This run uses the IHP SG13G2 PDK with a modified .lib file. The gates' delay, capacitance and power values were changed, so the results differ from those of the original IHP SG13G2. The other PDK files (.lef, .gds, wire RC) are unchanged.

File: src/rtl/fpu_pkg.sv
// Shared types and unit index constants for the FPU dispatcher.
package fpu_pkg;

    typedef enum logic [1:0] {
        IDLE  = 2'd0,
        ISSUE = 2'd1,
        WAIT  = 2'd2,
        DONE  = 2'd3
    } fpu_state_t;

    localparam int FPU_ADD       = 0;
    localparam int FPU_SUB       = 1;
    localparam int FPU_MUL       = 2;
    localparam int FPU_DIV       = 3;
    localparam int FPU_SQRT      = 4;
    localparam int FPU_ABS       = 5;
    localparam int FPU_CMP       = 6;
    localparam int FPU_FTOI      = 7;
    localparam int FPU_ITOF      = 8;
    localparam int FPU_NUM_UNITS = 9;

endpackage

File: src/rtl/fpu_dispatch_if.sv
// Core request/response and per-unit issue/result signals of the FPU dispatcher.
// slave: the dispatcher side; master: the core plus attached units.
interface fpu_dispatch_if #(
    parameter int NUM_UNITS = 9,
    parameter int DATA_W    = 32
);
    logic                        req_valid;
    logic                        req_ready;
    logic [NUM_UNITS-1:0]        req_op;
    logic [NUM_UNITS-1:0]        unit_in_valid;
    logic [NUM_UNITS-1:0]        unit_in_ready;
    logic [NUM_UNITS-1:0]        unit_out_valid;
    logic [NUM_UNITS*DATA_W-1:0] unit_out_data;
    logic                        res_valid;
    logic                        res_ready;
    logic [DATA_W-1:0]           res_data;
    logic                        res_err;
    logic                        busy;

    modport slave (
        input  req_valid, req_op, unit_in_ready, unit_out_valid, unit_out_data, res_ready,
        output req_ready, unit_in_valid, res_valid, res_data, res_err, busy
    );

    modport master (
        output req_valid, req_op, unit_in_ready, unit_out_valid, unit_out_data, res_ready,
        input  req_ready, unit_in_valid, res_valid, res_data, res_err, busy
    );
endinterface

File: src/rtl/fpu_onehot_enc.sv
// One-hot to binary encoder with a validity flag; idx is meaningful only when is_onehot=1.
module fpu_onehot_enc #(
    parameter int N     = 9,
    parameter int IDX_W = (N > 1) ? $clog2(N) : 1
) (
    input  logic [N-1:0]     vec,
    output logic [IDX_W-1:0] idx,
    output logic             is_onehot
);
    logic [IDX_W-1:0] masked [N];

    generate
        for (genvar gi = 0; gi < N; gi++) begin : g_mask
            assign masked[gi] = vec[gi] ? IDX_W'(gi) : '0;
        end
    endgenerate

    always_comb begin
        idx = '0;
        for (int i = 0; i < N; i++) begin
            idx = idx | masked[i];
        end
    end

    // Clearing the lowest set bit leaves zero only for a single set bit.
    assign is_onehot = (vec != '0) && ((vec & (vec - 1'b1)) == '0);
endmodule

File: src/rtl/fpu_dispatch.sv
// Single-outstanding FPU front end: issues one request to the unit selected by a one-hot
// opcode and returns its result. Optional issue-to-result timeout: FPU_DISPATCH_TIMEOUT_EN.
module fpu_dispatch
    import fpu_pkg::*;
#(
    parameter int NUM_UNITS      = FPU_NUM_UNITS,
    parameter int DATA_W         = 32,
    parameter int TIMEOUT_CYCLES = 255
) (
    input logic          clk,
    input logic          rst,
    fpu_dispatch_if.slave bus
);
    localparam int IDX_W = (NUM_UNITS > 1) ? $clog2(NUM_UNITS) : 1;

    fpu_state_t           state_reg, state_next;
    logic [NUM_UNITS-1:0] sel_reg, sel_next;
    logic [NUM_UNITS-1:0] unit_in_valid_reg, unit_in_valid_next;
    logic                 res_valid_reg, res_valid_next;
    logic [DATA_W-1:0]    res_data_reg, res_data_next;
    logic                 res_err_reg, res_err_next;

    logic [IDX_W-1:0]     sel_idx;
    logic                 sel_onehot_unused;
    logic [IDX_W-1:0]     req_idx_unused;
    logic                 req_onehot;
    logic [DATA_W-1:0]    slice [NUM_UNITS];
    logic                 sel_out_valid;
    logic                 sel_in_ready;
    logic                 timeout_hit;

    fpu_onehot_enc #(.N(NUM_UNITS), .IDX_W(IDX_W)) u_req_enc (
        .vec       (bus.req_op),
        .idx       (req_idx_unused),
        .is_onehot (req_onehot)
    );

    fpu_onehot_enc #(.N(NUM_UNITS), .IDX_W(IDX_W)) u_sel_enc (
        .vec       (sel_reg),
        .idx       (sel_idx),
        .is_onehot (sel_onehot_unused)
    );

    generate
        for (genvar gi = 0; gi < NUM_UNITS; gi++) begin : g_slice
            assign slice[gi] = bus.unit_out_data[gi*DATA_W +: DATA_W];
        end
    endgenerate

    // Handshakes from units other than the latched one never reach the FSM.
    assign sel_out_valid = |(bus.unit_out_valid & sel_reg);
    assign sel_in_ready  = |(bus.unit_in_ready & sel_reg);

`ifdef FPU_DISPATCH_TIMEOUT_EN
    localparam int CNT_W = $clog2(TIMEOUT_CYCLES + 1);
    logic [CNT_W-1:0] cnt_reg, cnt_next;

    assign timeout_hit = (cnt_reg == CNT_W'(TIMEOUT_CYCLES));

    always_ff @(posedge clk or posedge rst) begin
        if (rst) begin
            cnt_reg <= '0;
        end else begin
            cnt_reg <= cnt_next;
        end
    end

    always_comb begin
        cnt_next = cnt_reg;
        if (state_reg == IDLE) begin
            cnt_next = '0;
        end else if ((state_reg == ISSUE) || (state_reg == WAIT)) begin
            cnt_next = cnt_reg + 1'b1;
        end
    end
`else
    assign timeout_hit = 1'b0;
`endif

    always_ff @(posedge clk or posedge rst) begin
        if (rst) begin
            state_reg         <= IDLE;
            sel_reg           <= '0;
            unit_in_valid_reg <= '0;
            res_valid_reg     <= 1'b0;
            res_data_reg      <= '0;
            res_err_reg       <= 1'b0;
        end else begin
            state_reg         <= state_next;
            sel_reg           <= sel_next;
            unit_in_valid_reg <= unit_in_valid_next;
            res_valid_reg     <= res_valid_next;
            res_data_reg      <= res_data_next;
            res_err_reg       <= res_err_next;
        end
    end

    always_comb begin
        state_next         = state_reg;
        sel_next           = sel_reg;
        unit_in_valid_next = unit_in_valid_reg;
        res_valid_next     = res_valid_reg;
        res_data_next      = res_data_reg;
        res_err_next       = res_err_reg;

        unique case (state_reg)
            IDLE: begin
                if (bus.req_valid) begin
                    sel_next = bus.req_op;
                    if (req_onehot) begin
                        unit_in_valid_next = bus.req_op;
                        state_next         = ISSUE;
                    end else begin
                        res_valid_next = 1'b1;
                        res_err_next   = 1'b1;
                        res_data_next  = '0;
                        state_next     = DONE;
                    end
                end
            end
            ISSUE, WAIT: begin
                // Result beats timeout, timeout beats the issue handshake.
                if (sel_out_valid) begin
                    res_data_next      = slice[sel_idx];
                    res_valid_next     = 1'b1;
                    res_err_next       = 1'b0;
                    unit_in_valid_next = '0;
                    state_next         = DONE;
                end else if (timeout_hit) begin
                    res_data_next      = '0;
                    res_valid_next     = 1'b1;
                    res_err_next       = 1'b1;
                    unit_in_valid_next = '0;
                    state_next         = DONE;
                end else if ((state_reg == ISSUE) && sel_in_ready) begin
                    unit_in_valid_next = '0;
                    state_next         = WAIT;
                end
            end
            DONE: begin
                if (bus.res_ready) begin
                    res_valid_next = 1'b0;
                    res_err_next   = 1'b0;
                    state_next     = IDLE;
                end
            end
            default: state_next = IDLE;
        endcase
    end

    assign bus.req_ready     = (state_reg == IDLE);
    assign bus.busy          = (state_reg != IDLE);
    assign bus.unit_in_valid = unit_in_valid_reg;
    assign bus.res_valid     = res_valid_reg;
    assign bus.res_data      = res_data_reg;
    assign bus.res_err       = res_err_reg;
endmodule

File: src/flat_wrapper.sv
// flat-port wrapper written by rule: the top's interface ports become plain ports
module fpu_dispatch_flat import fpu_pkg::*;
#(
    parameter int NUM_UNITS      = FPU_NUM_UNITS,
    parameter int DATA_W         = 32,
    parameter int TIMEOUT_CYCLES = 255
)
  (clk, rst, bus_req_valid, bus_req_op, bus_unit_in_ready, bus_unit_out_valid, bus_unit_out_data, bus_res_ready, bus_req_ready, bus_unit_in_valid, bus_res_valid, bus_res_data, bus_res_err, bus_busy);
  fpu_dispatch_if #(.NUM_UNITS(NUM_UNITS), .DATA_W(DATA_W)) bus_i ();
  input logic clk;
  input logic rst;
  input wire logic [$bits(bus_i.req_valid)-1:0] bus_req_valid;
  input wire logic [$bits(bus_i.req_op)-1:0] bus_req_op;
  input wire logic [$bits(bus_i.unit_in_ready)-1:0] bus_unit_in_ready;
  input wire logic [$bits(bus_i.unit_out_valid)-1:0] bus_unit_out_valid;
  input wire logic [$bits(bus_i.unit_out_data)-1:0] bus_unit_out_data;
  input wire logic [$bits(bus_i.res_ready)-1:0] bus_res_ready;
  output wire logic [$bits(bus_i.req_ready)-1:0] bus_req_ready;
  output wire logic [$bits(bus_i.unit_in_valid)-1:0] bus_unit_in_valid;
  output wire logic [$bits(bus_i.res_valid)-1:0] bus_res_valid;
  output wire logic [$bits(bus_i.res_data)-1:0] bus_res_data;
  output wire logic [$bits(bus_i.res_err)-1:0] bus_res_err;
  output wire logic [$bits(bus_i.busy)-1:0] bus_busy;
  assign bus_i.req_valid = bus_req_valid;
  assign bus_i.req_op = bus_req_op;
  assign bus_i.unit_in_ready = bus_unit_in_ready;
  assign bus_i.unit_out_valid = bus_unit_out_valid;
  assign bus_i.unit_out_data = bus_unit_out_data;
  assign bus_i.res_ready = bus_res_ready;
  assign bus_req_ready = bus_i.req_ready;
  assign bus_unit_in_valid = bus_i.unit_in_valid;
  assign bus_res_valid = bus_i.res_valid;
  assign bus_res_data = bus_i.res_data;
  assign bus_res_err = bus_i.res_err;
  assign bus_busy = bus_i.busy;
  fpu_dispatch #(.NUM_UNITS(NUM_UNITS), .DATA_W(DATA_W), .TIMEOUT_CYCLES(TIMEOUT_CYCLES)) u_core (.clk(clk), .rst(rst), .bus(bus_i));
endmodule
File: config.mk
export PLATFORM = ihp-sg13g2
export DESIGN_NAME = fpu_dispatch_flat
export DESIGN_NICKNAME = d
export VERILOG_FILES = /design/src/rtl/fpu_pkg.sv /design/src/rtl/fpu_dispatch_if.sv /design/src/rtl/fpu_onehot_enc.sv /design/src/rtl/fpu_dispatch.sv /design/src/flat_wrapper.sv
export SDC_FILE = /design/constraint.sdc
export NUM_CORES = 1
export LEC_CHECK = 0
export ABC_AREA = 1
export BUFFER_PORTS_ARGS = -buffer_cell sg13g2_buf_2
export CORE_ASPECT_RATIO = 2
export CORE_MARGIN = 17
export CORE_UTILIZATION = 44
export DETAILED_ROUTE_END_ITERATION = 6
export LIB_FILES = /design/modified/sg13g2_stdcell_typ_1p20V_25C.lib
export PLACE_DENSITY = 0.81
export SLEW_MARGIN = 20
export SYNTH_ARGS = -nofsm -noshare
export SYNTH_HDL_FRONTEND = slang
export SYNTH_HIERARCHICAL = 1
export SYNTH_SLANG_ARGS = --single-unit
export TNS_END_PERCENT = 1
File: constraint.sdc
create_clock -name clk -period 1.3 [get_ports clk]
set_clock_uncertainty 0.15 [all_clocks]
set_input_delay 0.195 -clock clk [delete_from_list [all_inputs] [get_ports clk]]
set_output_delay 0.195 -clock clk [all_outputs]
set_load 0.01 [all_outputs]
File: ihp-sg13g2_excerpts/config.mk
# Excerpt of ihp-sg13g2/config.mk
# The design's config.mk overrides what is set with ?=.
export DONT_USE_CELLS += \
sg13g2_lgcp_1 \
sg13g2_sighold \
sg13g2_slgcp_1 \
sg13g2_dfrbp_2
export IO_PLACER_V ?= Metal2
export IO_PLACER_H ?= Metal3
export MIN_ROUTING_LAYER    ?= Metal2
export MAX_ROUTING_LAYER    ?= Metal5
File: ihp-sg13g2_excerpts/tech.lef
# Excerpt of ihp-sg13g2/lef/sg13g2_tech.lef
LAYER Metal2
  TYPE ROUTING ;
  DIRECTION VERTICAL ;
  PITCH 0.48 ;
  WIDTH 0.20 ;
END Metal2
LAYER Metal3
  TYPE ROUTING ;
  DIRECTION HORIZONTAL ;
  PITCH 0.42 ;
  WIDTH 0.20 ;
END Metal3
LAYER Metal4
  TYPE ROUTING ;
  DIRECTION VERTICAL ;
  PITCH 0.48 ;
  WIDTH 0.20 ;
END Metal4
LAYER Metal5
  TYPE ROUTING ;
  DIRECTION HORIZONTAL ;
  PITCH 0.42 ;
  WIDTH 0.20 ;
END Metal5
# Excerpt of ihp-sg13g2/lef/sg13g2_stdcell.lef
SITE CoreSite
  CLASS CORE ;
  SIZE 0.48 BY 3.78 ;
END CoreSite
File: ihp-sg13g2_excerpts/setRC.tcl
# Excerpt of ihp-sg13g2/setRC.tcl
# kohm/um and pF/um, for estimates until the routed wires are extracted.
set_layer_rc -layer Metal2 -resistance 2.53519E-03 -capacitance 1.69121E-04
set_layer_rc -layer Metal3 -resistance 1.54329E-03 -capacitance 1.82832E-04
set_layer_rc -layer Metal4 -resistance 6.31424E-04 -capacitance 1.66454E-04
set_layer_rc -layer Metal5 -resistance 6.84051E-04 -capacitance 8.57431E-05
set_wire_rc -signal -resistance 2.07259E-03 -capacitance 1.73072E-04
set_wire_rc -clock -resistance 2.48603E-03 -capacitance 1.44812E-04
File: ihp-sg13g2_excerpts/modified/cells.lib
/* modified .lib (not the original values) */
/* Excerpt of the modified library that the flow read. It holds, for a selection of cell families,
   the type with the most total area after synthesis of the first run. It also covers part of the
   worst setup path after layout of the first run. Some of that path's arcs have their delay table,
   with only the index points near the path's slews and loads. Further tables are examples, with
   their first few index points only. Everything else is left out. */
/* /design/modified/sg13g2_stdcell_typ_1p20V_25C.lib (modified) */
library (sg13g2_stdcell_typ_1p20V_25C) {
  delay_model : table_lookup;
  capacitive_load_unit (1,pf);
  leakage_power_unit : "1pW";
  time_unit : "1ns";
  voltage_unit : "1V";
  input_threshold_pct_fall : 50;
  input_threshold_pct_rise : 50;
  nom_voltage : 1.2;
  output_threshold_pct_fall : 50;
  output_threshold_pct_rise : 50;
  slew_lower_threshold_pct_fall : 20;
  slew_lower_threshold_pct_rise : 20;
  slew_upper_threshold_pct_fall : 80;
  slew_upper_threshold_pct_rise : 80;
  power_lut_template (POWER_7x7ds1) {
    variable_1 : input_transition_time;
    variable_2 : total_output_net_capacitance;
  }
  lu_table_template (TIMING_DELAY_7x7ds1) {
    variable_1 : input_net_transition;
    variable_2 : total_output_net_capacitance;
  }
  power_lut_template (passive_POWER_7x1ds1) {
    variable_1 : input_transition_time;
  }
  cell (sg13g2_a21oi_1) {
    area : 9.072;
    cell_leakage_power : 57.2385;
    pin (Y) {
      direction : "output";
      function : "!((A1*A2)+B1)";
      timing () {
        related_pin : "A1";
        timing_sense : negative_unate;
        timing_type : combinational;
        cell_rise (TIMING_DELAY_7x7ds1) {
          index_1 ("0.0186, 0.0966");
          index_2 ("0.001, 0.0234");
          values ( \
            "0.0581686, 0.221592", \
            "0.0900833, 0.261841" \
          );
        }
      }
    }
    pin (A1) {
      direction : "input";
      capacitance : 0.00289336;
      rise_capacitance : 0.00286648;
      fall_capacitance : 0.00292024;
    }
    pin (A2) {
      direction : "input";
      capacitance : 0.00292751;
      rise_capacitance : 0.00297199;
      fall_capacitance : 0.00288303;
    }
    pin (B1) {
      direction : "input";
      capacitance : 0.00276316;
      rise_capacitance : 0.00283085;
      fall_capacitance : 0.00269548;
    }
  }
  cell (sg13g2_and2_1) {
    area : 9.072;
    cell_leakage_power : 55.044;
    pin (X) {
      direction : "output";
      function : "(A*B)";
      timing () {
        related_pin : "A";
        timing_sense : positive_unate;
        timing_type : combinational;
        cell_rise (TIMING_DELAY_7x7ds1) {
          index_1 ("0.0186, 0.0966");
          index_2 ("0.001, 0.0234, 0.039");
          values ( \
            "0.0808829, 0.1648, 0.218118", \
            "0.120154, 0.205259, 0.258484" \
          );
        }
      }
    }
    pin (A) {
      direction : "input";
      capacitance : 0.00188149;
      rise_capacitance : 0.00188283;
      fall_capacitance : 0.00188015;
    }
    pin (B) {
      direction : "input";
      capacitance : 0.00187673;
      rise_capacitance : 0.00191623;
      fall_capacitance : 0.00183723;
    }
  }
  cell (sg13g2_buf_2) {
    area : 9.072;
    cell_leakage_power : 101.665;
    pin (X) {
      direction : "output";
      function : "A";
    }
    pin (A) {
      direction : "input";
      capacitance : 0.00204302;
      rise_capacitance : 0.00207714;
      fall_capacitance : 0.00200891;
    }
  }
  cell (sg13g2_buf_4) {
    area : 14.5152;
    pin (X) {
      direction : "output";
      function : "A";
      timing () {
        related_pin : "A";
        timing_sense : positive_unate;
        timing_type : combinational;
        cell_fall (TIMING_DELAY_7x7ds1) {
          index_1 ("0.0186, 0.0966");
          index_2 ("0.001, 0.0936, 0.156");
          values ( \
            "0.0668157, 0.135511, 0.173403", \
            "0.106834, 0.176609, 0.214669" \
          );
        }
      }
    }
    pin (A) {
      direction : "input";
      capacitance : 0.00288768;
      rise_capacitance : 0.00301018;
      fall_capacitance : 0.00276519;
    }
  }
  cell (sg13g2_dfrbpq_1) {
    area : 48.9888;
    cell_leakage_power : 316.52;
    pin (Q) {
      direction : "output";
      function : "IQ";
    }
    pin (CLK) {
      direction : "input";
      capacitance : 0.00224344;
      rise_capacitance : 0.00240517;
      fall_capacitance : 0.00205475;
      internal_power () {
        rise_power (passive_POWER_7x1ds1) {
          index_1 ("0.0186, 0.0966, 0.174");
          values ( \
            "0.0164597, 0.0158841, 0.0159235" \
          );
        }
      }
    }
    pin (D) {
      direction : "input";
      capacitance : 0.00114989;
      rise_capacitance : 0.00114172;
      fall_capacitance : 0.00115807;
    }
    pin (RESET_B) {
      direction : "input";
      capacitance : 0.00412019;
      rise_capacitance : 0.00412824;
      fall_capacitance : 0.00411349;
    }
    ff (IQ,IQN) {
      clear : "RESET_B'";
      clocked_on : "CLK";
      next_state : "D";
    }
  }
  cell (sg13g2_dfrbpq_2) {
    area : 50.8032;
    pin (Q) {
      direction : "output";
      function : "IQ";
      timing () {
        related_pin : "CLK";
        timing_sense : non_unate;
        timing_type : rising_edge;
        cell_fall (TIMING_DELAY_7x7ds1) {
          index_1 ("0.0186, 0.0966, 0.174");
          index_2 ("0.001, 0.0468, 0.078");
          values ( \
            "0.140109, 0.192502, 0.221952", \
            "0.171673, 0.224006, 0.253488", \
            "0.192938, 0.245267, 0.274751" \
          );
        }
      }
    }
    pin (CLK) {
      direction : "input";
      capacitance : 0.00225104;
      rise_capacitance : 0.00241305;
      fall_capacitance : 0.00206203;
    }
    pin (D) {
      direction : "input";
      capacitance : 0.00115286;
      rise_capacitance : 0.0011448;
      fall_capacitance : 0.00116092;
    }
    pin (RESET_B) {
      direction : "input";
      capacitance : 0.00415588;
      rise_capacitance : 0.00416427;
      fall_capacitance : 0.00414889;
    }
    ff (IQ,IQN) {
      clear : "RESET_B'";
      clocked_on : "CLK";
      next_state : "D";
    }
  }
  cell (sg13g2_inv_1) {
    area : 5.4432;
    cell_leakage_power : 34.0217;
    pin (Y) {
      direction : "output";
      function : "!(A)";
      timing () {
        related_pin : "A";
        timing_sense : negative_unate;
        timing_type : combinational;
        cell_fall (TIMING_DELAY_7x7ds1) {
          index_1 ("0.0186, 0.0966, 0.174");
          index_2 ("0.001, 0.0234");
          values ( \
            "0.0218722, 0.079363", \
            "0.0436526, 0.129635", \
            "0.0554475, 0.167085" \
          );
        }
      }
    }
    pin (A) {
      direction : "input";
      capacitance : 0.00235131;
      rise_capacitance : 0.00239374;
      fall_capacitance : 0.00230888;
    }
  }
  cell (sg13g2_mux2_1) {
    area : 18.144;
    cell_leakage_power : 100.999;
    pin (X) {
      direction : "output";
      function : "(!S*A0)+(S*A1)";
      timing () {
        related_pin : "A0";
        timing_sense : positive_unate;
        timing_type : combinational;
        cell_rise (TIMING_DELAY_7x7ds1) {
          index_1 ("0.0186, 0.0966");
          index_2 ("0.001, 0.0234, 0.039");
          values ( \
            "0.0940926, 0.1782, 0.231068", \
            "0.136389, 0.220893, 0.273875" \
          );
        }
      }
    }
    pin (A0) {
      direction : "input";
      capacitance : 0.00266933;
      rise_capacitance : 0.00271009;
      fall_capacitance : 0.00262856;
    }
    pin (A1) {
      direction : "input";
      capacitance : 0.00276923;
      rise_capacitance : 0.00280982;
      fall_capacitance : 0.00272863;
    }
    pin (S) {
      direction : "input";
      capacitance : 0.0048483;
      rise_capacitance : 0.00489273;
      fall_capacitance : 0.00480387;
    }
  }
  cell (sg13g2_nand2_1) {
    area : 7.2576;
    cell_leakage_power : 33.3107;
    pin (Y) {
      direction : "output";
      function : "!(A*B)";
      internal_power () {
        related_pin : "B";
        rise_power (POWER_7x7ds1) {
          index_1 ("0.0186, 0.0966, 0.174");
          index_2 ("0.001, 0.0234");
          values ( \
            "0.00295395, 0.00317737", \
            "0.00272294, 0.00297123", \
            "0.00289911, 0.00287784" \
          );
        }
      }
    }
    pin (A) {
      direction : "input";
      capacitance : 0.00253962;
      rise_capacitance : 0.00257632;
      fall_capacitance : 0.00250291;
    }
    pin (B) {
      direction : "input";
      capacitance : 0.00262075;
      rise_capacitance : 0.00272451;
      fall_capacitance : 0.00251698;
    }
  }
  cell (sg13g2_nand2_2) {
    area : 10.8864;
    pin (Y) {
      direction : "output";
      function : "!(A*B)";
      timing () {
        related_pin : "B";
        timing_sense : negative_unate;
        timing_type : combinational;
        cell_fall (TIMING_DELAY_7x7ds1) {
          index_1 ("0.0186, 0.0966");
          index_2 ("0.001, 0.0468");
          values ( \
            "0.0459495, 0.182463", \
            "0.078577, 0.23311" \
          );
        }
      }
    }
    pin (A) {
      direction : "input";
      capacitance : 0.00492063;
      rise_capacitance : 0.00500211;
      fall_capacitance : 0.00483915;
    }
    pin (B) {
      direction : "input";
      capacitance : 0.00502755;
      rise_capacitance : 0.00523803;
      fall_capacitance : 0.00481708;
    }
  }
  cell (sg13g2_nor2_1) {
    area : 7.2576;
    cell_leakage_power : 55.5587;
    pin (Y) {
      direction : "output";
      function : "!(A+B)";
      internal_power () {
        related_pin : "B";
        rise_power (POWER_7x7ds1) {
          index_1 ("0.0186, 0.0966");
          index_2 ("0.001, 0.0234, 0.039");
          values ( \
            "0.00360701, 0.00428166, 0.00428571", \
            "0.00347231, 0.00387265, 0.00393001" \
          );
        }
      }
    }
    pin (A) {
      direction : "input";
      capacitance : 0.00203726;
      rise_capacitance : 0.00201816;
      fall_capacitance : 0.00205635;
    }
    pin (B) {
      direction : "input";
      capacitance : 0.00195577;
      rise_capacitance : 0.00200516;
      fall_capacitance : 0.00190638;
    }
  }
  cell (sg13g2_nor2b_1) {
    area : 9.072;
    pin (Y) {
      direction : "output";
      function : "!(A+!B_N)";
      timing () {
        related_pin : "A";
        timing_sense : negative_unate;
        timing_type : combinational;
        cell_rise (TIMING_DELAY_7x7ds1) {
          index_1 ("0.0186, 0.0966, 0.174");
          index_2 ("0.001, 0.0234, 0.039");
          values ( \
            "0.0349688, 0.166407, 0.255673", \
            "0.0576716, 0.201326, 0.290707", \
            "0.0699101, 0.234434, 0.325224" \
          );
        }
      }
    }
    pin (A) {
      direction : "input";
      capacitance : 0.00195873;
      rise_capacitance : 0.00200824;
      fall_capacitance : 0.00190922;
    }
    pin (B_N) {
      direction : "input";
      capacitance : 0.00151817;
      rise_capacitance : 0.00153841;
      fall_capacitance : 0.00149795;
    }
  }
  cell (sg13g2_o21ai_1) {
    area : 9.072;
    cell_leakage_power : 53.1888;
    pin (Y) {
      direction : "output";
      function : "!((A1+A2)*B1)";
      timing () {
        related_pin : "A1";
        timing_sense : negative_unate;
        timing_type : combinational;
        cell_rise (TIMING_DELAY_7x7ds1) {
          index_1 ("0.0186, 0.0966");
          index_2 ("0.001, 0.0234, 0.039");
          values ( \
            "0.078873, 0.26388, 0.390561", \
            "0.112511, 0.302118, 0.429133" \
          );
        }
      }
    }
    pin (A1) {
      direction : "input";
      capacitance : 0.00229265;
      rise_capacitance : 0.00235564;
      fall_capacitance : 0.00222967;
    }
    pin (A2) {
      direction : "input";
      capacitance : 0.00227161;
      rise_capacitance : 0.00239873;
      fall_capacitance : 0.00214449;
    }
    pin (B1) {
      direction : "input";
      capacitance : 0.00218255;
      rise_capacitance : 0.00224374;
      fall_capacitance : 0.00212136;
    }
  }
  cell (sg13g2_xnor2_1) {
    area : 14.5152;
    cell_leakage_power : 132.442;
    pin (Y) {
      direction : "output";
      function : "!(A^B)";
      timing () {
        related_pin : "A";
        timing_sense : non_unate;
        timing_type : combinational;
        cell_rise (TIMING_DELAY_7x7ds1) {
          index_1 ("0.0186, 0.0966");
          index_2 ("0.001, 0.0234, 0.039");
          values ( \
            "0.0473246, 0.162181, 0.240422", \
            "0.0712859, 0.190167, 0.268725" \
          );
        }
      }
    }
    pin (A) {
      direction : "input";
      capacitance : 0.00477852;
      rise_capacitance : 0.00480673;
      fall_capacitance : 0.00475031;
    }
    pin (B) {
      direction : "input";
      capacitance : 0.00432506;
      rise_capacitance : 0.00434317;
      fall_capacitance : 0.00430696;
    }
  }
}
# results with the modified .lib
## The excerpt's cells in the synthesized netlist of the first run

Cells by type:

| cell type | number | total area (um^2) |
|---|---|---|
| dfrbpq_1 | 54 | 2645.4 |
| nor2_1 | 351 | 2547.4 |
| nor2b_1 | 81 | 734.8 |
| nand2_1 | 64 | 464.5 |
| inv_1 | 68 | 370.1 |
| buf_2 | 30 | 272.2 |
| buf_4 | 8 | 116.1 |
| o21ai_1 | 10 | 90.7 |
| nand2_2 | 6 | 65.3 |
| xnor2_1 | 3 | 43.5 |
| a21oi_1 | 2 | 18.1 |
| and2_1 | 2 | 18.1 |
| mux2_1 | 1 | 18.1 |
| types not in the excerpt (12) | 336 | 3304.0 |
| total | 1016 | 10708.6 |

## Worst setup path after layout of the first run, arc by arc

Extracted parasitics: loads include the wires, and delays are computed at the effective capacitance, not at the whole load.

| start of the path | value |
|---|---|
| kind | register to register |
| launch clock arrival | 0.1800 ns |

Arcs:

| cell type | timing arc | edges | wire delay to the input (ns) | input transition (ns) | fanout | load (pF) | arc delay (ns) | arrival at the output (ns) |
|---|---|---|---|---|---|---|---|---|
| dfrbpq_2 | CLK -> Q | rise -> fall | 0.0000 | 0.0337 | 2 | 0.0145 | 0.1616 | 0.3415 |
| nor2_2 | A -> Y | fall -> rise | 0.0003 | 0.0296 | 2 | 0.0090 | 0.0661 | 0.4079 |
| nand2_2 | B -> Y | rise -> fall | 0.0000 | 0.0542 | 2 | 0.0212 | 0.1246 | 0.5325 |
| buf_8 | A -> X | fall -> fall | 0.0002 | 0.1046 | 6 | 0.0419 | 0.1254 | 0.6581 |
| buf_8 | A -> X | fall -> fall | 0.0002 | 0.0350 | 8 | 0.0457 | 0.0922 | 0.7505 |
| buf_4 | A -> X | fall -> fall | 0.0003 | 0.0342 | 8 | 0.0344 | 0.0994 | 0.8503 |
| buf_8 | A -> X | fall -> fall | 0.0007 | 0.0428 | 3 | 0.0163 | 0.0856 | 0.9365 |
| nor2_2 | A -> Y | fall -> rise | 0.0000 | 0.0239 | 1 | 0.0086 | 0.0630 | 0.9996 |
| nor3_1 | B -> Y | rise -> fall | 0.0002 | 0.0516 | 1 | 0.0048 | 0.0485 | 1.0482 |
| nor3_2 | C -> Y | fall -> rise | 0.0000 | 0.0324 | 1 | 0.0070 | 0.0771 | 1.1254 |
| nor3_1 | B -> Y | rise -> fall | 0.0001 | 0.0836 | 1 | 0.0072 | 0.0679 | 1.1934 |
| nor2b_1 | A -> Y | fall -> rise | 0.0001 | 0.0498 | 1 | 0.0109 | 0.1040 | 1.2975 |
| nor2_2 | B -> Y | rise -> fall | 0.0001 | 0.1070 | 1 | 0.0043 | 0.0470 | 1.3446 |
| nor2_1 | A -> Y | fall -> rise | 0.0000 | 0.0298 | 1 | 0.0036 | 0.0598 | 1.4044 |
| inv_1 | A -> Y | rise -> fall | 0.0000 | 0.0469 | 1 | 0.0014 | 0.0309 | 1.4353 |

| end of the path | value |
|---|---|
| data arrival time | 1.4353 ns |
| data required time | 1.2336 ns |
| slack | -0.2017 ns |

# results with the modified .lib
==> run summary, run 1 <==
The run finished, with violations left. The checks that failed: negative setup slack. Net switching is 27.4% of the power. The number of inserted diodes is 0.

The analysis attributes to cell leakage a power of 330 nW. Before antenna repair, the detailed router went through 5 iterations. The tools report the footprint of the flip-flops and latches as 0.00265 mm2. TritonCTS built the clock tree. The tools report the setup total negative slack as -4.43 ns.

Setup repair after global routing could not meet its margin everywhere. The tool flagged a number of max-cap violations equal to 0. For the deepest clock path buffer count, the log shows 2. The logs give 0.00772 mm2 for the footprint of the multi-input gates and 0 for the final number of max-transition violations. The number of nets in the final layout was 1828. After detailed routing, the average wire length per cell comes to 27.4 um. STA classifies the critical path endpoint as a register.

The final critical path takes up 116% of the cycle. The tools report the startpoint of the lowest-slack register-to-register path as u_core/sel_reg[6]. The run gives 0 as the number of endpoints with negative hold slack in the final report. The class of the most critical hold timing path is in -> async. In this run, CTS created clock tree buffers numbering 9. For the worst-skew pair, the clock arrives at the later sink with an insertion delay of 0.18 ns. The register with the most flip-flops in the layout has 32 of them. The number of inserted filler cells in the final layout is 1151, and the transition time at the pin with the least slew margin is 0.269 ns. Cell class contributing the biggest share of worst-path delay: simple AND/OR/NAND/NOR gates. Traced cell by cell, the critical path runs through nor2_2, nand2_2, buf_8, buf_8, buf_4, buf_8, nor2_2, nor3_1, nor3_2, nor3_1, nor2b_1, nor2_2, nor2_1, inv_1. In this run, flip-flops and latches consume 27.6% of the power. The tools report the final weighted congestion in routability-driven placement as 0.640. The most critical setup path has its startpoint at u_core/sel_reg[6].

Net count after synthesis: 1308. For the aggregate global-route resource usage, the log shows 13.8%. Clock-pin slew was measured on the worst setup and hold paths at 0.03 ns.

After technology mapping, the gate count stands at 989. The tools report the type of origin of the critical path as a register. Internal power contribution: 13.5 mW. Clock sink count: 54.

The routed wire length on Metal3 is 16500 um, and the maximum operating frequency is 666 MHz. Row generation in the floorplan step produced 57 rows. Detailed routing placed a total of 3730 um of wire on Metal4.

Measured against its own limit, the worst slew margin works out to 89.3%. For this design the top-level I/O count stands at 364. The tools report the share of total power in the clock network as 6.4%. For the required time reported for the critical path endpoint, the log shows 1.23 ns. The run gives 0 as the number of antenna violations at the first check in global routing.

Counting I/O delays and the setup requirement, the final critical path takes 1.50 ns. The tools report the total number of vias as 8647. The average instance area after synthesis was 10.6 um2; the total core area was 0.0234 mm2. The logs give 0 for the count of nets left with antenna violations after detail routing and 66.0% for the combinational fraction of design power.

After detailed routing, the number of remaining DRC violations is 0. The logs give 3 for the H-tree depth reported by CTS and 72.5% for the share of the core filled with cells in the final layout. The Yosys step of the flow raised 6 warnings.

Port buffering added 363 buffers. For the worst setup path, the data arrival time is 1.44 ns. In this run the horizontal extent of the chip is 143 um.

The die footprint was 0.0361 mm2; the sum of routed wire length over all layers was 41400 um. The critical path class is reg -> reg. The first global-routing pass estimated 56300 um of wire. The total buffers and inverters traversed by the critical path was 5; the maximum number of pins on one net before global-route repair was 9. The root buffer cell chosen for the clock tree is sg13g2_buf_8. Well tap count: 0. The via count of the first global-routing pass came out at 7848. Residual overflow from global routing: 0. The analysis attributes to net switching a power of 5.09 mW. The detailed router put a total of 21100 um of wire on Metal2. From synthesis to final layout, the design area changed by 61.7%. The die is 252 um tall. The leading cell type in the layout, fill and taps excluded was sg13g2_buf_2.

The average via count per standard cell came out at 5.73. The maximum single-stage delay on the critical path was 0.16 ns. IR analysis of the VDD net gives a maximum drop of 15.9 mV. Detailed placement ended at an HPWL of 33200 um. The maximum fanout encountered on the critical timing path is 8. The max-fanout violation count was 0; the share of cells above drive strength 1 was 48.8%. Setup slack after layout: -0.202 ns. Setup violations remaining at the end of the flow were counted as 43. In the layout the commonest cells are sg13g2_buf_2, sg13g2_nor2_1, sg13g2_nor3_2. Summing every instance area after synthesis gives 0.0105 mm2. The detailed router finished its first iteration with 805 violations. For this design the ratio of total power to cell area is 1090 mW/mm2. The initial utilization of the core area, before any placement, comes to 44.8%. The cell with the largest stage delay on the worst path is sg13g2_dfrbpq_2.
[power by group through the flow]
stage               clock [mW]  sequential [mW]  combinational (mW)
floorplan                    0             5.17                6.19
global placement             0             5.14                8.83
detailed placement           0             5.13                9.01
CTS                       1.20             5.12                10.1
global route              1.26             5.17                13.1
finish                    1.19             5.12                12.2
[through the flow]
step	instance area [um2]	instances	setup WS [ns]	power (mW)	hold slack (ns)
detailed placement	14500	1489	-0.362	14.1	0.108
CTS	15300	1503	-0.151	16.4	0.0664
global route	16900	1509	-0.268	19.5	0.0623
finish	16900	1509	-0.202	18.5	0.0708
floorplan	10500	989	0.0374	11.4	0.110
global placement	14500	1489	-0.340	14.0	0.107
[final cells by class]
type / count / area share [%]
Sequential cell: 54 / 15.6
Clock buffer: 9 / 1.25
Inverter: 78 / 2.86
Clock inverter: 2 / 0.0643
Timing Repair Buffer: 583 / 34.6
Multi-Input combinational cell: 783 / 45.6
[metal layers]
layer	GRT usage, %	part of all wire (%)	vias up
Metal1	-	-	4198
Metal2	36.3	51	3917
Metal3	19.4	40	521
Metal4	0.984	9.0	11
Metal5	0	0.065	-
[worst paths after layout]
path                                                end  slack, ns  cells past startpoint
worst max-delay path            u_core/bus.res_data[22]      -0.20                     14
worst min-delay path            u_core/bus.res_data[11]       0.07                      2
worst max register to register  u_core/bus.res_data[22]      -0.20                     14
worst min register to register       u_core/bus.res_err       0.12                      2
max in group asynchronous        u_core/bus.res_data[2]       0.45                      4
min in group clk                     u_core/bus.res_err       0.12                      2
[timing repair]
action | in CTS | in global routing
gates resized for setup | 104 | 246
pin swaps | 10 | 29
endpoints found under the setup margin | 44 | 48
setup buffers | 5 | 8
hold buffers | 0 | 0
cloned | 0 | 0
(Power assumes the default switching activity.)
==> inputs of run 2 (changes only) <==
ABC_AREA = 0   (was 1)
CORE_UTILIZATION = 41   (was 44)
MAX_ROUTING_LAYER = Metal4   (was unset)
SKIP_LAST_GASP = 1   (was unset)
# results with the modified .lib
==> run summary, run 2 <==
The flow ran to the end, but the final reports show violations. The final reports fail on negative setup slack. The largest individual stage delay along the critical path comes from the cell sg13g2_or4_1.

Leaving out fill and tap cells, the most frequent cell in the layout is sg13g2_buf_2. Dividing the detail-routed wire length by the instance count gives 35.4 um. The core region is 0.0195 mm2.

Routability-driven placement finished with a final weighted congestion of 0.893. Setup repair after global routing could not meet its margin everywhere. The net count after synthesis is 712.

STA classifies the critical path endpoint as a register. On the worst path, the slowest cell contributes a delay of 0.23 ns. The signal on the critical path passes through buf_16, or4_1, o21ai_1, nand3b_1, a22oi_1, nand2b_1, a21oi_1, o21ai_1, buf_4, buf_1, a22oi_1, nand2_1. The tools report the total placed cells including tap cells as 855. Across all layers, the routed design uses 5377 vias. Worst slack after detailed placement: -0.720 ns.

The tools report the type of origin of the critical path as an input pin. The logs give 54 for the clock sink count and 9 for the number of buffers added by the clock tree synthesis step. At the pin with the least slew margin, the transition time is 0.306 ns. The count of nets left with antenna violations once routing finished came out at 0.

The tools report the cell area after synthesis as 0.00819 mm2. The analysis attributes to cell leakage a power of 328 nW. The post-route DRC violation count was 0; the die extent in x was 134 um.

The clock-pin transition on the worst setup and hold timing paths is 0.03 ns, and the maximum fanout encountered on the critical timing path is 6. In this run the count of I/O pins placed on the die edge is 364. The maximum operating frequency is 570 MHz. The worst voltage drop across the vdd grid is 13.2 mV. In this run the cell area measured after placement is 0.0120 mm2.

The repair_antennas step left the layout with diodes totalling 0. The setup total negative slack is -17.89 ns. Data on the critical path is required at its endpoint by 1.23 ns. Dividing the final minimum period by the clock period gives 135%. For the aggregate global-route resource usage, the log shows 18.1%.

The class of the most critical hold timing path is in -> reg. The setup slack after layout came out at -0.455 ns. After layout, the minimum clock period comes to 1.76 ns. After technology mapping, the gate count stands at 393.

The share of cells above drive strength 1 works out to 50.2%. The clock latency on the worst-skew pair is 0.18 ns, and the final number of max-transition violations is 0. Deepest clock path buffer count: 2. Post-synthesis to final-layout area growth: 51.0%. After detailed routing, the total wire length is 30800 um. The detailed placement HPWL is 27400 um, and the residual overflow from global routing is 0. Number of cell rows: 52. The tool flagged a number of max-cap violations equal to 0.

The finished cells cover 0.0124 mm2. The flow inserted 0 tap cells. For the worst setup path, the data arrival time is 1.68 ns. Along the worst hold path, the cell count comes to 3.

The logs give 41.9% for the effective utilization at floorplan and 63.3% for the share of the core filled with cells in the final layout. Headroom to the max-slew limit came out at 87.8%. The die covers 0.0313 mm2.

From bottom edge to top edge, the die measures 234 um. Max-fanout violation count: 0. Power comes to 13.0 mW.

The first routing iteration left 425 violations. For the total of warnings raised by yosys, the log shows 6. The length in cells of the worst reg-to-reg path is 7. The number of iterations in the first detailed-routing pass was 4; the count of non-filler cells in the finished layout was 871. The H-tree depth reported by CTS is 3.

The register with the most flip-flops in the layout has 32 of them. In the layout the commonest cells are sg13g2_buf_2, sg13g2_buf_1, sg13g2_nand2_1. The average instance area after synthesis came out at 20.8 um2. The final layout contains 1190 nets.

Wire length of the first global-routing pass: 44100 um. Dividing the detail-routed via count by the number of cells gives 6.17. Hold is met by 0.0428 ns. The tools report the number of endpoints with negative hold slack in the final report as 0. Dividing total power by cell area gives a power density of 1050 mW/mm2.

TritonCTS built the clock tree. The worst setup path is of the in -> reg kind. The number of I/O port buffers is 363, and the via count of the first global-routing pass is 5564.

The tools report the final count of negative-setup-slack endpoints as 45. The clock tree root driver cell is sg13g2_buf_8. The number of antenna violations at the first check in global routing is 0, and the maximum number of pins on one net before global-route repair is 9.
-- run 2: changes by cell type in the layout (fill, tap and decap cells not counted), sizes merged, moves of 42 or more --
cell / delta
nor2b: -86
inv: -64
mux4: +64
nor2: -361
a22oi: +42
buf: -78
nor3: -240
-- run 2: path summary, 6_finish.rpt --
kind                                        startpoint  slack [ns]                     endpoint
setup / recovery                         bus_req_op[4]       -0.46      u_core/bus.res_data[20]
hold / removal                  bus_unit_out_data[271]        0.04      u_core/bus.res_data[15]
setup reg to reg                     u_core/sel_reg[7]       -0.45      u_core/bus.res_data[19]
hold reg to reg            u_core/bus.unit_in_valid[4]        0.12  u_core/bus.unit_in_valid[4]
max in group asynchronous                          rst        0.46       u_core/bus.res_data[4]
min in group asynchronous                          rst        0.33       u_core/bus.res_data[6]
-- run 2: layout make-up --
cell class              instances  area, um2
flip-flops and latches         54       2650
repair buffers                505       4570
clock buffers                   9        212
fillers                      1012       7160
inverters                      14       78.0
clock inverters                 2       10.9
multi-input cells             287       4860
-- run 2: routing by layer --
layer / global-route usage (%) / share of wire (%) / wire, um
Metal4: 0.512 / 5.3 / 1630
Metal5: - / 0 / 0
Metal2: 34.2 / 52 / 16200
Metal3: 19.3 / 42 / 13000
-- run 2: what timing repair did --
item                                    4_1_cts  5_1_grt
setup buffers                                 5        0
hold buffers                                  0        0
gates resized for setup                      16        2
endpoints found under the setup margin       45       54
pin swaps                                    15        3
-- run 2: power breakdown --
group / switching, mW / internal, mW
Combinational: 2.28 / 4.69
Clock: 0.353 / 0.839
Sequential: 0.201 / 4.60
Total: 2.83 / 10.1
-- run 2: worst max-delay path, delay by kind of cell --
family | cells | cell delay (ns)
AO/OA/AOI/OAI | 5 | 0.53
AND/OR/NAND/NOR | 4 | 0.61
buffers and inverters | 3 | 0.34
==> inputs of run 3 (changes only) <==
CORE_UTILIZATION = 25   (was 41)
PLACE_DENSITY = 0.53   (was 0.81)
SYNTH_HIERARCHICAL = unset   (was 1)
# results with the modified .lib
==> run summary, run 3 <==
The flow ran to the end, but the final reports show violations. The final reports fail on negative setup slack. On the critical path the largest part of the delay comes from simple AND/OR/NAND/NOR gates. Summing every instance area after synthesis gives 0.00902 mm2. Entering global routing, the biggest net connects 9 pins.

The tools report the length of routed Metal4 wiring as 811 um. Among all cell types in the netlist, the one instantiated most often is sg13g2_nand2_1. The register with the most flip-flops in the layout has 32 of them. The share of the core filled with cells in the final layout is 38.1%, and the average via count per standard cell is 5.53.

The maximum fanout encountered on the critical timing path came out at 8. OpenSTA, run right after detailed placement, puts the worst setup slack at -0.544 ns. Sequential elements use 29.3% of the synthesized area.

For the number of endpoints with negative hold slack in the final report, the log shows 0. The design draws 14.0 mW. For the worst-skew pair, the clock arrives at the later sink with an insertion delay of 0.19 ns. The setup slack after layout came out at -0.289 ns. Setup repair after global routing could not meet its margin everywhere.

The routed wire length on Metal3 was 16700 um. Counting the fill cells in the layout gives 2403. The run gives 19200 um as the sum of routed wire segments on Metal2.

The total of warnings raised by yosys was 1; the deepest clock path buffer count was 2. The post-synthesis to final-layout area growth works out to 49.8%. The tools report the footprint of the multi-input gates as 0.00566 mm2.

The floorplan has 70 rows. Buffers inserted to repair hold after CTS numbered 0. For this run the aggregate overflow at the end of global routing stands at 0. The clock drives 54 sinks. The number of DRC violations after detailed-routing iteration 0 was 394. In this run the clock root is driven by a sg13g2_buf_8.

The number of antenna violations at the first check in global routing came out at 0. For the detailed placement HPWL, the log shows 32400 um. The logs give 6844 for the via count of the first global-routing pass and 13.1% for the aggregate global-route resource usage.

The number of buffers and inverters on the critical path is 2. Routability-driven placement finished with a final weighted congestion of 0.854. The synthesized design spends more area on one cell type than any other, namely sg13g2_dfrbpq_1. The class of the most critical hold timing path was in -> reg. The logs give 1495 for the number of nets in the final layout and 0 for the well tap count. The cell with the largest stage delay on the worst path is sg13g2_or4_2. The library cell used most frequently in the layout, excluding fill and tap cells, is sg13g2_buf_2. The tools report the normalized max-slew margin as 90.0%. The logs give 1.52 ns for the worst path arrival time and 36700 um for the sum of routed wire length over all layers.

The share of cells above drive strength 1 was 41.6%. The clock-pin transition on the worst setup and hold timing paths came out at 0.03 ns. The tools report the maximum operating frequency as 629 MHz. During placement, the flow inserted port buffers numbering 363. The pre-antenna-repair detailed-routing pass consisted of 4 iterations. In the post-synthesis netlist, the biggest area contributors are sg13g2_dfrbpq_1, sg13g2_nand2_1, sg13g2_mux2_1, sg13g2_nand3_1, sg13g2_o21ai_1.

Of the post-synthesis cell area, the dominant cell type holds 29.3%. The unique cell type count in the Yosys netlist came out at 33. In the layout the commonest cells are sg13g2_buf_2, sg13g2_nand2_1, sg13g2_nand3_1. After detailed routing, the average wire length per cell comes to 31.2 um. The final number of max-transition violations is 0.

In this run the count of I/O pins placed on the die edge is 364. STA classifies the critical path startpoint as a register. The die extent in x came out at 168 um. Post-route DRC violation count: 0. STA classifies the critical path endpoint as a register. After synthesis, the most frequently instantiated cells are sg13g2_nand2_1, sg13g2_nand3_1, sg13g2_o21ai_1, sg13g2_mux2_1, sg13g2_dfrbpq_1. The run gives 895 nW as the leakage power total. TritonCTS built the clock tree. For the post-synthesis cell count, the log shows 690. The critical path goes through or4_2, buf_8, buf_2, mux2_1, o21ai_1, or3_1, nand3_1.

For this design the ratio of total power to cell area is 1040 mW/mm2. The total number of vias is 6506, and the required time reported for the critical path endpoint is 1.23 ns. The detail route stage leaves a number of antenna-violating nets equal to 0. TritonCTS created 9 clock buffers. The most used flip-flop cell after synthesis is sg13g2_dfrbpq_1. The final critical path takes up 122% of the cycle.

The initial utilization of the core area, before any placement, comes to 25.5%. The time the worst path needs with I/O delays and setup was 1.59 ns; the die footprint was 0.0509 mm2. When the netlist entered floorplanning its net count stood at 1009. The synthesized flop and latch total works out to 54.

The transition time at the pin with the least slew margin was 0.250 ns. Dividing the synthesized area by the synthesized cell count gives 13.1 um2. The floorplan step set the die height to 303 um. The core region is 0.0354 mm2. The H-tree depth reported by CTS is 3, and the maximum single-stage delay on the critical path is 0.35 ns. The run gives 0 as the max-fanout violation count. Final count of negative-setup-slack endpoints: 45. The worst voltage drop across the vdd grid was 32.5 mV. Registers take 0.00265 mm2. The number of inserted diodes is 0, and the max-capacitance violation count is 0. The first global-routing pass estimated 51800 um of wire. The critical path in this run is classified as reg -> reg.
run 3: layout make-up:
cell class,count,area share [%]
multi-input combinational,556,41.9
timing repair buffer,540,36.2
sequential,54,19.6
clock buffer,9,1.57
inverter,15,0.618
clock inverter,2,0.0806
run 3: worst paths after layout:
| kind | from | end | slack [ns] | depth (start not counted) |
|---|---|---|---|---|
| setup / recovery | u_core.sel_reg[6] | u_core.bus.res_data[9] | -0.29 | 7 |
| hold / removal | bus_unit_out_data[272] | u_core.bus.res_data[16] | 0.07 | 3 |
| setup reg to reg | u_core.sel_reg[6] | u_core.bus.res_data[9] | -0.29 | 7 |
| hold reg to reg | u_core.bus.unit_in_valid[6] | u_core.bus.unit_in_valid[6] | 0.12 | 2 |
| max in group asynchronous | rst | u_core.state_reg[0] | 0.47 | 4 |
| min in group asynchronous | rst | u_core.bus.res_data[10] | 0.31 | 3 |
run 3: what timing repair did:
action | in CTS | in global routing
setup buffers | 2 | 4
endpoints found under the setup margin | 45 | 52
pin swaps | 7 | 18
resized for setup | 14 | 24
run 3: metrics by stage:
step           instance area (um2)  instances  hold slack (ns)  TNS, ns
2_1_floorplan                 9020        690            0.120   -12.73
3_3_place_gp                 13000       1159            0.110   -20.00
3_5_place_dp                 13000       1159            0.113   -21.44
4_1_cts                      13400       1172           0.0525   -12.48
5_1_grt                      13500       1176           0.0521   -15.85
6_report                     13500       1176           0.0712   -11.18
run 3: tightest hold or removal path, delay by kind of cell:
| family | cells | cell delay [ns] |
|---|---|---|
| buffers and inverters | 1 | 0.05 |
| AND/OR/NAND/NOR | 2 | 0.11 |
run 3: kinds of logic after synthesis:
kind of cell	Yosys count	share of synthesized area, %
XOR/XNOR	1	0.161
multiplexers	72	14.5
AO/OA/AOI/OAI	100	10.6
AND/OR/NAND/NOR	383	37.3
buffers and inverters	80	8.11
flip-flops	54	29.3
run 3: per-layer routing:
metal | up-vias | global-route usage [%] | share of wire, %
Metal4 | 0 | 0.253 | 2.2
Metal3 | 120 | 15.0 | 45
Metal5 | - | - | 0
Metal1 | 3382 | - | -
Metal2 | 3004 | 23.4 | 52
run 3: power by group:
group | switching [mW] | internal [mW]
sequential | 0.246 | 4.79
clock | 0.371 | 0.839
combinational | 3.01 | 4.75
